<file path="config.mk">
export PLATFORM = ihp-sg13g2
export DESIGN_NAME = score_accumulator
export DESIGN_NICKNAME = d
export VERILOG_FILES = /design/src/rtl/score_pkg.sv /design/src/rtl/bcd_digit_add.sv /design/src/rtl/score_accumulator.sv
export SDC_FILE = /design/constraint.sdc
export NUM_CORES = 1
export LEC_CHECK = 0
export ABC_AREA = 1
export BUFFER_PORTS_ARGS = -buffer_cell sg13g2_buf_2
export CAP_MARGIN = 10
export CORE_ASPECT_RATIO = 0.7
export CORE_MARGIN = 18
export CORE_UTILIZATION = 35
export CTS_BUF_LIST = sg13g2_buf_2
export CTS_CLUSTER_DIAMETER = 120
export DETAILED_ROUTE_END_ITERATION = 10
export SLEW_MARGIN = 30
export SYNTH_ARGS = -nofsm -noshare
export SYNTH_HDL_FRONTEND = slang
export SYNTH_SLANG_ARGS = --single-unit
export TNS_END_PERCENT = 30
</file>
<file path="constraint.sdc">
create_clock -name clk -period 3.2 [get_ports clk]
set_clock_uncertainty 0.1 [all_clocks]
set_input_delay 0.96 -clock clk [delete_from_list [all_inputs] [get_ports clk]]
set_output_delay 0.96 -clock clk [all_outputs]
set_load 0.02 [all_outputs]
</file>
<file path="src/rtl/score_pkg.sv">
// score_pkg: shared types and constants for the score accumulator.
//   score_state_t     - accumulator FSM states
//   BCD_MAX           - saturated score value (four BCD nines)
//   MAX_LEVEL         - highest level; larger requests clamp to this
//   points_for_lines  - maps a line count to its BCD points digit
package score_pkg;

  typedef enum logic [1:0] {
    ST_IDLE,
    ST_ADD,
    ST_COMMIT
  } score_state_t;

  localparam logic [15:0] BCD_MAX   = 16'h9999;
  localparam logic [3:0]  MAX_LEVEL = 4'd9;

  // Invalid line counts (0, 5..7) map to zero points.
  function automatic logic [3:0] points_for_lines(
    input logic [2:0] lines,
    input logic [3:0] p1,
    input logic [3:0] p2,
    input logic [3:0] p3,
    input logic [3:0] p4
  );
    logic [3:0] pts;
    case (lines)
      3'd1:    pts = p1;
      3'd2:    pts = p2;
      3'd3:    pts = p3;
      3'd4:    pts = p4;
      default: pts = 4'd0;
    endcase
    return pts;
  endfunction

endpackage

</file>
<file path="src/rtl/bcd_digit_add.sv">
// bcd_digit_add: combinational single-digit BCD adder.
//   a, b  - BCD digits 0..9
//   cin   - carry in
//   sum   - BCD sum digit 0..9
//   cout  - decimal carry out
module bcd_digit_add (
  input  logic [3:0] a,
  input  logic [3:0] b,
  input  logic       cin,
  output logic [3:0] sum,
  output logic       cout
);

  logic [4:0] raw;
  logic [4:0] adj;

  always_comb begin
    raw = {1'b0, a} + {1'b0, b} + {4'b0000, cin};
    adj = raw + 5'd6;
    if (raw > 5'd9) begin
      // Skip the six unused binary codes; the wrap into bit 4 is the carry.
      sum  = adj[3:0];
      cout = 1'b1;
    end else begin
      sum  = raw[3:0];
      cout = 1'b0;
    end
  end

endmodule

</file>
<file path="src/rtl/score_accumulator.sv">
// score_accumulator: packed-BCD game score with valid/ready line-clear input.
//   clk, rst_n   - clock, asynchronous active-low reset
//   new_game     - synchronous clear, overrides everything but reset
//   req_valid    - line-clear event offered
//   req_ready    - high in IDLE only
//   req_lines    - lines cleared (1..4 valid, others accepted and dropped)
//   req_level    - level 0..9, larger values clamp to 9
//   score        - four packed BCD digits, [3:0] least significant
//   score_upd    - one-cycle pulse when score changes
//   saturated    - high while score is 9999
// Each event adds points*(level+1) by running level+1 passes of a
// digit-serial BCD add over a working copy, then commits it in one write.
module score_accumulator
  import score_pkg::*;
#(
  parameter logic [3:0] POINTS_1 = 4'd1,
  parameter logic [3:0] POINTS_2 = 4'd3,
  parameter logic [3:0] POINTS_3 = 4'd5,
  parameter logic [3:0] POINTS_4 = 4'd8
) (
  input  logic        clk,
  input  logic        rst_n,
  input  logic        new_game,
  input  logic        req_valid,
  output logic        req_ready,
  input  logic [2:0]  req_lines,
  input  logic [3:0]  req_level,
  output logic [15:0] score,
  output logic        score_upd,
  output logic        saturated
);

  score_state_t state, state_next;

  logic [15:0] work;
  logic [3:0]  pts;
  logic [3:0]  pass_left;
  logic [1:0]  dig_idx;
  logic        carry;

  logic [3:0]  lvl_clamped;
  logic        lines_ok;
  logic        accept;
  logic [3:0]  cur_a;
  logic [3:0]  cur_b;
  logic        cur_cin;
  logic [3:0]  sum_dig;
  logic        sum_cout;
  logic        last_digit;
  logic        overflow;

  bcd_digit_add u_digit_add (
    .a    (cur_a),
    .b    (cur_b),
    .cin  (cur_cin),
    .sum  (sum_dig),
    .cout (sum_cout)
  );

  assign req_ready = (state == ST_IDLE);

  always_comb begin
    lvl_clamped = (req_level > MAX_LEVEL) ? MAX_LEVEL : req_level;
    lines_ok    = (req_lines >= 3'd1) && (req_lines <= 3'd4);
    accept      = req_valid && req_ready && !new_game;
    cur_a       = work[{dig_idx, 2'b00} +: 4];
    // Points enter at digit 0 only; each pass starts with a clear carry.
    cur_b       = (dig_idx == 2'd0) ? pts : 4'd0;
    cur_cin     = (dig_idx == 2'd0) ? 1'b0 : carry;
    last_digit  = (dig_idx == 2'd3);
    overflow    = last_digit && sum_cout;
  end

  always_comb begin
    state_next = state;
    case (state)
      ST_IDLE:   if (accept && lines_ok) state_next = ST_ADD;
      ST_ADD:    if (overflow || (last_digit && pass_left == 4'd0)) state_next = ST_COMMIT;
      ST_COMMIT: state_next = ST_IDLE;
      default:   state_next = ST_IDLE;
    endcase
    if (new_game) state_next = ST_IDLE;
  end

  always_ff @(posedge clk or negedge rst_n) begin
    if (!rst_n) state <= ST_IDLE;
    else        state <= state_next;
  end

  always_ff @(posedge clk or negedge rst_n) begin
    if (!rst_n) begin
      score     <= '0;
      score_upd <= 1'b0;
      saturated <= 1'b0;
      work      <= '0;
      pts       <= '0;
      pass_left <= '0;
      dig_idx   <= '0;
      carry     <= 1'b0;
    end else if (new_game) begin
      score     <= '0;
      score_upd <= 1'b0;
      saturated <= 1'b0;
      dig_idx   <= '0;
      carry     <= 1'b0;
    end else begin
      score_upd <= 1'b0;
      case (state)
        ST_IDLE: begin
          if (accept && lines_ok) begin
            pts       <= points_for_lines(req_lines, POINTS_1, POINTS_2, POINTS_3, POINTS_4);
            pass_left <= lvl_clamped;
            dig_idx   <= '0;
            carry     <= 1'b0;
            work      <= score;
          end
        end
        ST_ADD: begin
          if (overflow) begin
            work <= BCD_MAX;
          end else begin
            work[{dig_idx, 2'b00} +: 4] <= sum_dig;
            carry   <= sum_cout;
            dig_idx <= dig_idx + 2'd1;
            if (last_digit && pass_left != 4'd0) pass_left <= pass_left - 4'd1;
          end
        end
        ST_COMMIT: begin
          score     <= work;
          saturated <= (work == BCD_MAX);
          score_upd <= (score != BCD_MAX);
        end
        default: ;
      endcase
    end
  end

endmodule

</file>
==> reports/results.tsv, run 1 <==
stage	metric	value	unit
sta	relSlewSlack	89.27	%
pwr	vdd_drop_max	4773	uV
floorplan	die_area	24480	um2
global_route	grt_pass1_wl	16430	um
clocking	clock_sinks	47	
final_layout	area_growth	7.883	%
floorplan	rows	26	
synthesis	yosysMostFrequentCell	nand2_1	
route	drc	0	
route	drtPass1Iterations	4	
floorplan	ios	30	
clocking	path_clk_slew	70	ps
sta	period_minus_slack	2268	ps
final_layout	nets	442	
global_route	grt_util_all_layers	6.079	%
worst_setup_path	start_kind	flop	
place	dp_hpwl	8438	um
place	numPortBuffers	29	
floorplan	initial_core_util	35.85	%
worst_setup_path	crit_fanout	8	
sta	fin_crit_sh	70.89	%
synthesis	syn-cell-area	5040	um2
clocking	clock_latency	270	ps
run	maxCapViolCount	0	
place	globalplace.congestion	0.4764	
route	routed_wl	10430	um
final_layout	fillers	908	
sta	rsz0062_at_grt	false	
global_route	antenna_found_initial	0	
clocking	hold_buffers	0	
synthesis	synth_nets	391	
sta	tightestPinTransition	269.2	ps
synthesis	ys.flop_type	dfrbpq_1	
clocking	clk_path_buf_depth	2	
sta	timing.hold.ws	195.2	ps
sta	tns	0	ps
synthesis	yosys_warnings	1	
synthesis	netlist.area_leader.share	45.68	%
global_route	grt_overflow_total	0	
final_layout	num_antenna_cells	0	
global_route	grt_pass1_vias	2646	
worst_setup_path	endpoint_kind	flop	
clocking	cts_made_buffers	9	
place	dp_cells	420	
synthesis	synth_cell_types	28	
synthesis	ys_top_cells_by_count	90 x nand2_1, 54 x inv_1, 47 x dfrbpq_1, 41 x nor2_1, 41 x o21ai_1	
floorplan	core-area	14060	um2
route	vias	2522	
sta	drv_fanout	0	
synthesis	syn_inst	380	
global_route	grt_max_degree	9	
clocking	cts_tree	built	
route	drt-wirelength-per-cell	24.25	um
pwr	cellLeakagePower	554.7	nW
floorplan	die_y	136.4	um
route	dr.first_iter.drc_count	119	
pwr	power.density	286.0	nW/um2
worst_setup_path	worstPathArrival	2330	ps
sta	max_freq	440.8	MHz
worst_setup_path	required	3260	ps
status	status	finished, final reports clean	
synthesis	ys_seq_elements	47	
worst_setup_path	worstPathCellList	buf_1 > inv_1 > nor2_1 > nand2_1 > nand2_1 > nor2_1 > nand2_1 > nand2_2 > nor2b_2 > nor2b_1 > nor2b_1 > nor2_1 > nand2_2 > nand2_2 > nand3_1 > nand2_2 > nand2_1 > nor2b_1	
route	viasPerCell	5.865	
worst_setup_path	slowest_stage	dfrbpq_1	
synthesis	synth.area.top_cells	dfrbpq_1 46%, nand2_1 13%, o21ai_1 7.4%	
sta	finalHoldViolCount	0	
clocking	cts_resized	0	
worst_setup_path	max_stage_delay	210	ps
floorplan	n_tap_cell	0	
sta	final-setup-viol-count	0	
floorplan	die_w	179.4	um
clocking	postCtsSetupRepairBufs	0	
clocking	htreeDepth	3	
synthesis	syn_area_per_cell	13.26	um2
synthesis	yosys.area.top_type	dfrbpq_1	
final_layout	fin_cells	430	
synthesis	seq_area_frac_synth	45.68	%
worst_setup_path	worstSetupPathType	reg -> reg	
clocking	cts_root_buf	buf_2	
route	drtAntennaViolNets	0	
hold_path	hp-class	reg -> reg	
sta	slew_viol_final	0	
final_layout	final_layout_size_suffix_gt1_share	15.12	%
-- cell usage in the layout, fill, tap and decap left out, drive strengths merged --
cell	synthesis	final
a22oi	4	4
nand2b	2	2
dfrbpq	47	47
buf	6	55
nand3	17	17
nand3b	1	1
nand4	10	10
a221oi	1	1
xor2	2	2
xnor2	4	4
nand2	102	102
nor3	4	4
o21ai	41	41
and3	1	1
a21oi	12	12
inv	59	60
nor4	2	2
nor2	47	47
a21o	2	2
nor2b	16	16
-- path summary, 6_finish.rpt --
path                                   startpoint                     end  slack [ps]  depth (start not counted)
setup / recovery           dig_idx[0]$_DFFE_PN0P_     work[2]$_DFFE_PN0P_         930                         18
hold / removal             dig_idx[0]$_DFFE_PN0P_  dig_idx[0]$_DFFE_PN0P_         200                          1
setup reg to reg           dig_idx[0]$_DFFE_PN0P_     work[2]$_DFFE_PN0P_         930                         18
hold reg to reg            dig_idx[0]$_DFFE_PN0P_  dig_idx[0]$_DFFE_PN0P_         200                          1
max in group asynchronous                   rst_n    score[6]$_DFFE_PN0P_        1670                          3
min in group asynchronous                   rst_n    score[3]$_DFFE_PN0P_         780                          1
-- cell families after synthesis --
family | share of synthesized area, %
compound gates | 11.41
xor+xnor | 1.728
buf+inv | 8.136
simple gates | 33.05
flops | 45.68
-- power by group --
| part | internal (mW) | switching [mW] | total, mW |
|---|---|---|---|
| Clock | 0.0566 | 0.124 | 0.181 |
| Sequential | 0.886 | 0.0387 | 0.925 |
| Combinational | 0.161 | 0.288 | 0.449 |
-- layer usage --
| layer | global-route usage [%] | part of all wire, % | vias up | wire, um |
|---|---|---|---|---|
| Metal5 | 0 | 0.12 | - | 13 |
| Metal4 | 0.01890 | 2.0 | 2 | 206 |
| Metal3 | 11.68 | 54 | 46 | 5616 |
| Metal2 | 12.67 | 44 | 1132 | 4591 |
| Metal1 | - | - | 1342 | - |
-- registers in the layout, summed over array words and instances (netlist names) --
name and count:
work 16, score_upd 1, pass_left 4, state 2, carry 1, score 16
pts 4, saturated 1, dig_idx 2
-- critical path: cells and delay by family, from the launching register on --
family	cells	cell delay [ps]
buffers and inverters	2	270
DFF	1	210
and+or+nand+nor	16	1570
-- cell type report --
type / count / area [um2] / share of cell area, %
sequential: 47 / 2302 / 42.34
clock inverter: 1 / 5.443 / 0.1001
inverter: 59 / 333.9 / 6.139
clock buffer: 9 / 81.65 / 1.502
multi-input combinational: 268 / 2328 / 42.81
timing repair buffer: 46 / 386.5 / 7.107
-- metrics by stage --
step / power (mW) / utilization [%] / setup slack, ps / area (um2)
floorplan: 1.271 / - / 1063 / 5040
global placement: 1.369 / 38.06 / 839.6 / 5351
detailed placement: 1.375 / 38.06 / 752.1 / 5351
CTS: 1.551 / 38.68 / 1016 / 5438
global route: 1.629 / 38.68 / 774.0 / 5438
finish: 1.555 / 38.68 / 931.5 / 5438
Note: power is estimated with default switching activity, not from simulation.
==> inputs of run 2 (changes only) <==
ABC_AREA = 0   (was 1)
clock period = 1.9 ns   (was 3.2 ns; I/O delays follow)
==> run 2 against run 1 <==
Critical endpoint is now work[0]$_DFFE_PN0P_. Die area up 9.3%. Setup slack worse by 940 ps. Critical path depth down 7. Maximum frequency up 19%. Clock power up 78%. The run now ends with negative setup slack unresolved. Non-clock buffer count up 81. Hold slack better by 11 ps. Power up 69%.
==> reports/results.tsv, run 2 <==
stage	metric	value	unit
pwr	p_int	1.860	mW
floorplan	n_tap_cell	0	
worst_setup_path	endpoint_kind	flop	
final_layout	area_growth	18.16	%
pwr	seqPwrFrac	56.4	%
sta	slew_viol_final	0	
worst_setup_path	worstSetupPathType	reg -> reg	
place	dp_slack	-40.86	ps
pwr	power.density	393.6	nW/um2
synthesis	ys_top_cells_by_count	47 x dfrbpq_1, 39 x inv_1, 39 x nand2_1, 31 x o21ai_1, 29 x a22oi_1	
clocking	cts_root_buf	buf_2	
pwr	vdd_drop_max	5168	uV
floorplan	rows	27	
status	violations	negative setup slack	
route	drtPass1Iterations	5	
final_layout	num_antenna_cells	0	
synthesis	syn-cell-area	5655	um2
clocking	path_clk_slew	80	ps
synthesis	ys_seq_elements	47	
place	globalplace.congestion	0.5140	
clocking	cts_tree	built	
sta	tightestPinTransition	358.7	ps
sta	max_freq	524.7	MHz
pwr	clock_power_share	12.3	%
place	dp_hpwl	11530	um
worst_setup_path	crit_fanout	7	
sta	relSlewSlack	85.70	%
route	vias	3352	
synthesis	syn_area_per_cell	14.77	um2
synthesis	ys.flop_type	dfrbpq_1	
global_route	antenna_found_initial	0	
synthesis	syn_inst	383	
route	viasPerCell	6.677	
synthesis	synth_cell_types	33	
sta	finalHoldViolCount	0	
sta	drv_fanout	0	
global_route	grt_pass1_wl	22160	um
worst_setup_path	worstPathCellList	buf_8 > mux4_1 > buf_2 > nand2b_1 > inv_1 > mux2_1 > a22oi_1 > a21oi_2 > buf_1 > o21ai_1 > a21o_1	
synthesis	netlist.area_leader.share	40.72	%
route	routed_wl	14310	um
route	drc	0	
worst_setup_path	slowest_stage	mux4_1	
sta	timing.hold.ws	206.4	ps
floorplan	die_area	26750	um2
pwr	netSwitchingFraction	29.25	%
final_layout	nets	514	
sta	fin_ws	-5.862	ps
clocking	clk_path_buf_depth	2	
sta	final-setup-viol-count	1	
worst_setup_path	worstPathArrival	1970	ps
final_layout	fin_cells	502	
floorplan	die_y	142.4	um
sta	tns	-5.862	ps
sta	rsz0062_at_grt	true	
route	dr.first_iter.drc_count	175	
place	dp_cells	471	
synthesis	synth_nets	394	
route	drtAntennaViolNets	0	
run	maxCapViolCount	0	
place	numPortBuffers	29	
synthesis	yosysMostFrequentCell	dfrbpq_1	
floorplan	ios	30	
pwr	cellLeakagePower	572.3	nW
sta	fin_crit_sh	100.3	%
pwr	total_power	2.630	mW
synthesis	yosys_warnings	1	
sta	period_minus_slack	1906	ps
floorplan	die_w	187.9	um
global_route	grt_max_degree	9	
status	status	finished with violations	
synthesis	seq_area_frac_synth	40.72	%
final_layout	final_layout_size_suffix_gt1_share	16.53	%
synthesis	yosys.area.top_type	dfrbpq_1	
floorplan	core-area	15480	um2
final_layout	layout_common_cells	73 x buf_1, 56 x buf_2, 43 x dfrbpq_1	
final_layout	reg.largest.list	score (16), work (16)	
worst_setup_path	max_stage_delay	320	ps
worst_setup_path	required	1960	ps
clocking	cts_made_buffers	9	
final_layout	layout_commonest_cell	buf_1	
global_route	grt_overflow_total	0	
floorplan	initial_core_util	36.53	%
clocking	clock_sinks	47	
route	drt-wirelength-per-cell	28.51	um
pwr	pwr-share-comb	31.4	%
worst_setup_path	start_kind	flop	
global_route	grt_util_all_layers	7.209	%
clocking	htreeDepth	3	
global_route	grt_pass1_vias	3458	
synthesis	synth.area.top_cells	dfrbpq_1 41%, a22oi_1 5.6%, nand2_1 5.0%	
hold_path	hp-class	reg -> reg	
pwr	netSwitchingPower	0.7693	mW
clocking	clock_latency	280	ps
run 2: cell count changes after synthesis, sizes merged, moves of 14 or more:
cell | previous run | this run
inv | 59 | 40
nor3 | 4 | 18
nor2 | 47 | 22
a22oi | 4 | 29
a21oi | 12 | 27
nand2 | 102 | 39
run 2: kinds of logic after synthesis:
logic type / after synthesis / synth area share (%)
DFF: 47 / 40.72
and+or+nand+nor: 142 / 22.33
muxes: 16 / 6.193
buffers and inverters: 58 / 7.380
xor gates and xnor gates: 9 / 2.310
AOI/OAI and AO/OA: 111 / 21.06
run 2: critical path: cells and delay by family, from the launching register on:
family,cells,cell delay [ps]
buffers and inverters,4,360
AO/OA/AOI/OAI,4,600
flip-flops,1,240
multiplexers,2,450
AND/OR/NAND/NOR,1,40
run 2: layout make-up:
type | instances | area (um2)
multi-input combinational | 278 | 2977
clock buffer | 9 | 81.65
sequential | 47 | 2310
inverter | 40 | 223.2
timing repair buffer | 127 | 1085
fill | 991 | 8798
clock inverter | 1 | 5.443
run 2: final timing paths:
path | start | endpoint | slack [ps] | depth (start not counted)
max in group asynchronous | rst_n | work[5]$_DFFE_PN0P_ | 830 | 3
hold reg to reg | pass_left[2]$_DFFE_PN0P_ | pass_left[2]$_DFFE_PN0P_ | 210 | 2
setup / recovery | dig_idx[1]$_DFFE_PN0P_ | work[0]$_DFFE_PN0P_ | -6 | 11
setup reg to reg | dig_idx[1]$_DFFE_PN0P_ | work[0]$_DFFE_PN0P_ | -6 | 11
min in group asynchronous | rst_n | score[3]$_DFFE_PN0P_ | 420 | 1
hold / removal | pass_left[2]$_DFFE_PN0P_ | pass_left[2]$_DFFE_PN0P_ | 210 | 2
run 2: per-stage QoR:
| stage | cell area, um2 | utilization [%] |
|---|---|---|
| 6_report | 6682 | 43.17 |
| 3_3_place_gp | 6354 | 41.05 |
| 2_1_floorplan | 5655 | - |
| 5_1_grt | 6682 | 43.17 |
| 3_5_place_dp | 6354 | 41.05 |
| 4_1_cts | 6463 | 41.75 |
run 2: what timing repair did:
item,4_1_cts,5_1_grt
pin swaps,4,26
hold buffers,0,0
setup buffers,2,20
setup endpoints to repair,10,24
resized for setup,2,20
run 2: routing by layer:
layer   track usage [%]  up-vias  wire, um
Metal1                -     1655         -
Metal2            15.37     1586      6573
Metal3            13.23      102      7166
Metal4           0.1213        9       398
Metal5           0.3097        -       176
run 2: power by group through the flow:
stage               Combinational, mW  Sequential [mW]  Clock [mW]
global route                    0.891             1.48       0.359
CTS                             0.731             1.48       0.322
floorplan                       0.458             1.49           0
finish                          0.825             1.48       0.323
global placement                0.700             1.51           0
detailed placement              0.711             1.51           0
==> inputs of run 3 (changes only) <==
CORE_UTILIZATION = 30   (was 35)
==> run 3 against run 2 <==
The flow now finishes without violations. Power decreased by 0.77%. Setup slack improved by 27 ps. First-iteration DRC count increased by 68%. Core utilization decreased by 7.3 points. Hold slack got worse by 1.9 ps. Final cell count increased by 0.80%. Critical path depth increased by 1. Die area increased by 13%. Clock-buffer cell count unchanged. Via count decreased by 3.3%. Sequential cell count unchanged.
==> reports/results.tsv, run 3 (same netlist as run 2, synthesis figures left out) <==
stage	metric	value	unit
worst_setup_path	crit_path_start	dig_idx[1]$_DFFE_PN0P_	
final_layout	layout_commonest_cell	buf_1	
floorplan	die_y	150.9	um
global_route	antenna_found_initial	0	
worst_setup_path	worstSetupPathType	reg -> reg	
sta	finalHoldViolCount	0	
clocking	cts_made_buffers	9	
floorplan	ios	30	
global_route	grt_overflow_total	0	
worst_setup_path	start_kind	flop	
global_route	grt_pass1_wl	21980	um
pwr	vdd_drop_max	6493	uV
worst_setup_path	required	1960	ps
floorplan	die_area	30190	um2
final_layout	layout_common_cells	81 x buf_1, 56 x buf_2, 44 x dfrbpq_1	
floorplan	rows	30	
route	drtAntennaViolNets	0	
sta	drv_fanout	0	
clocking	path_clk_slew	80	ps
clocking	cts_tree	built	
global_route	grt_util_all_layers	6.380	%
sta	timing.hold.ws	204.4	ps
run	maxCapViolCount	0	
route	drtPass1Iterations	4	
worst_setup_path	cp_common_cell	buf_1	
worst_setup_path	reg2reg_from	dig_idx[1]$_DFFE_PN0P_	
route	viasPerCell	6.407	
final_layout	final_layout_size_suffix_gt1_share	14.62	%
route	wl_metal4	433	um
place	numPortBuffers	29	
global_route	grt_pass1_vias	3378	
clocking	cts_root_buf	buf_2	
clocking	clock_sinks	47	
final_layout	nets	518	
sta	period_minus_slack	1879	ps
route	wl_metal2	6616	um
route	routed-wl-metal3	6973	um
hold_path	min_from	saturated$_DFFE_PN0P_	
final_layout	num_antenna_cells	0	
route	dr.first_iter.drc_count	294	
final_layout	fin_cells	506	
floorplan	n_tap_cell	0	
place	dp_cells	488	
final_layout	reg.largest.list	score (16), work (16)	
sta	rsz0062_at_grt	true	
floorplan	core-area	18560	um2
route	routed_wl	14020	um
worst_setup_path	reg2reg_depth	12	
final_layout	area_growth	17.58	%
worst_setup_path	crit_fanout	8	
place	globalplace.congestion	0.4804	
pwr	total_power	2.610	mW
clocking	htreeDepth	3	
floorplan	initial_core_util	30.47	%
worst_setup_path	worstPathArrival	1940	ps
worst_setup_path	worstPathCellList	buf_8 > nor2_2 > buf_4 > buf_1 > nand2_1 > a221oi_1 > or3_1 > buf_2 > a21oi_2 > buf_1 > o21ai_1 > a21o_1	
route	drt-wirelength-per-cell	27.71	um
clocking	clock_latency	270	ps
sta	final-setup-viol-count	0	
route	vias	3242	
global_route	grt_max_degree	9	
hold_path	whs_path_depth	2	
route	drc	0	
clocking	clk_path_buf_depth	2	
sta	max_freq	532.3	MHz
sta	tightestPinTransition	256.3	ps
final_layout	fillers	1232	
hold_path	hp-class	reg -> reg	
worst_setup_path	max_stage_delay	250	ps
sta	fin_crit_sh	98.88	%
status	status	finished, final reports clean	
sta	relSlewSlack	89.78	%
worst_setup_path	endpoint_kind	flop	
sta	slew_viol_final	0	
worst_setup_path	slowest_stage	dfrbpq_2	
pwr	power.density	392.5	nW/um2
place	dp_hpwl	11390	um
pwr	cellLeakagePower	765.2	nW
floorplan	die_w	200.1	um
[run 3: worst max-delay path, delay by kind of cell (launching register included)]
kind	cells	cell delay (ps)
buf+inv	5	560
compound gates	4	480
simple gates	3	400
flops	1	250
[run 3: per-layer routing]
metal,share of wire (%),up-vias,track usage (%)
Metal4,3.1,0,0
Metal1,-,1671,-
Metal2,47,1480,13.97
Metal3,50,91,11.75
Metal5,0,-,0
[run 3: path summary, 6_finish.rpt]
check	to	slack (ps)
setup / recovery	work[0]$_DFFE_PN0P_	20
hold / removal	saturated$_DFFE_PN0P_	200
setup reg to reg	work[0]$_DFFE_PN0P_	20
hold reg to reg	saturated$_DFFE_PN0P_	200
max in group asynchronous	pts[0]$_DFFE_PN0P_	810
min in group asynchronous	work[0]$_DFFE_PN0P_	440
[run 3: where the power goes]
group	internal, mW	total, mW	switching (mW)
sequential	1.43	1.48	0.0559
combinational	0.333	0.810	0.477
clock	0.0959	0.318	0.222
[run 3: timing repair]
item,4_1_cts,5_1_grt
setup endpoints to repair,12,25
setup buffers,4,4
gates resized for setup,2,13
hold buffers,0,0
pin swaps,1,12
[run 3: layout make-up]
cell class                      instances  area [um2]  share of cell area (%)
Sequential cell                        47        2308                   34.71
Clock buffer                            9       81.65                   1.228
Timing Repair Buffer                  131        1067                   16.04
Clock inverter                          1       5.443                 0.08186
Inverter                               40       223.2                   3.356
Multi-Input combinational cell        278        2965                   44.58
[run 3: per-stage QoR]
| step | setup TNS, ps | setup slack, ps | util (%) | area (um2) |
|---|---|---|---|---|
| detailed placement | -151.1 | -38.10 | 34.73 | 6447 |
| global placement | 0 | 13.95 | 34.73 | 6447 |
| CTS | 0 | 0.7279 | 35.39 | 6568 |
| floorplan | 0 | 145.6 | - | 5655 |
| finish | 0 | 21.27 | 35.83 | 6650 |
| global route | -795.4 | -74.66 | 35.83 | 6650 |
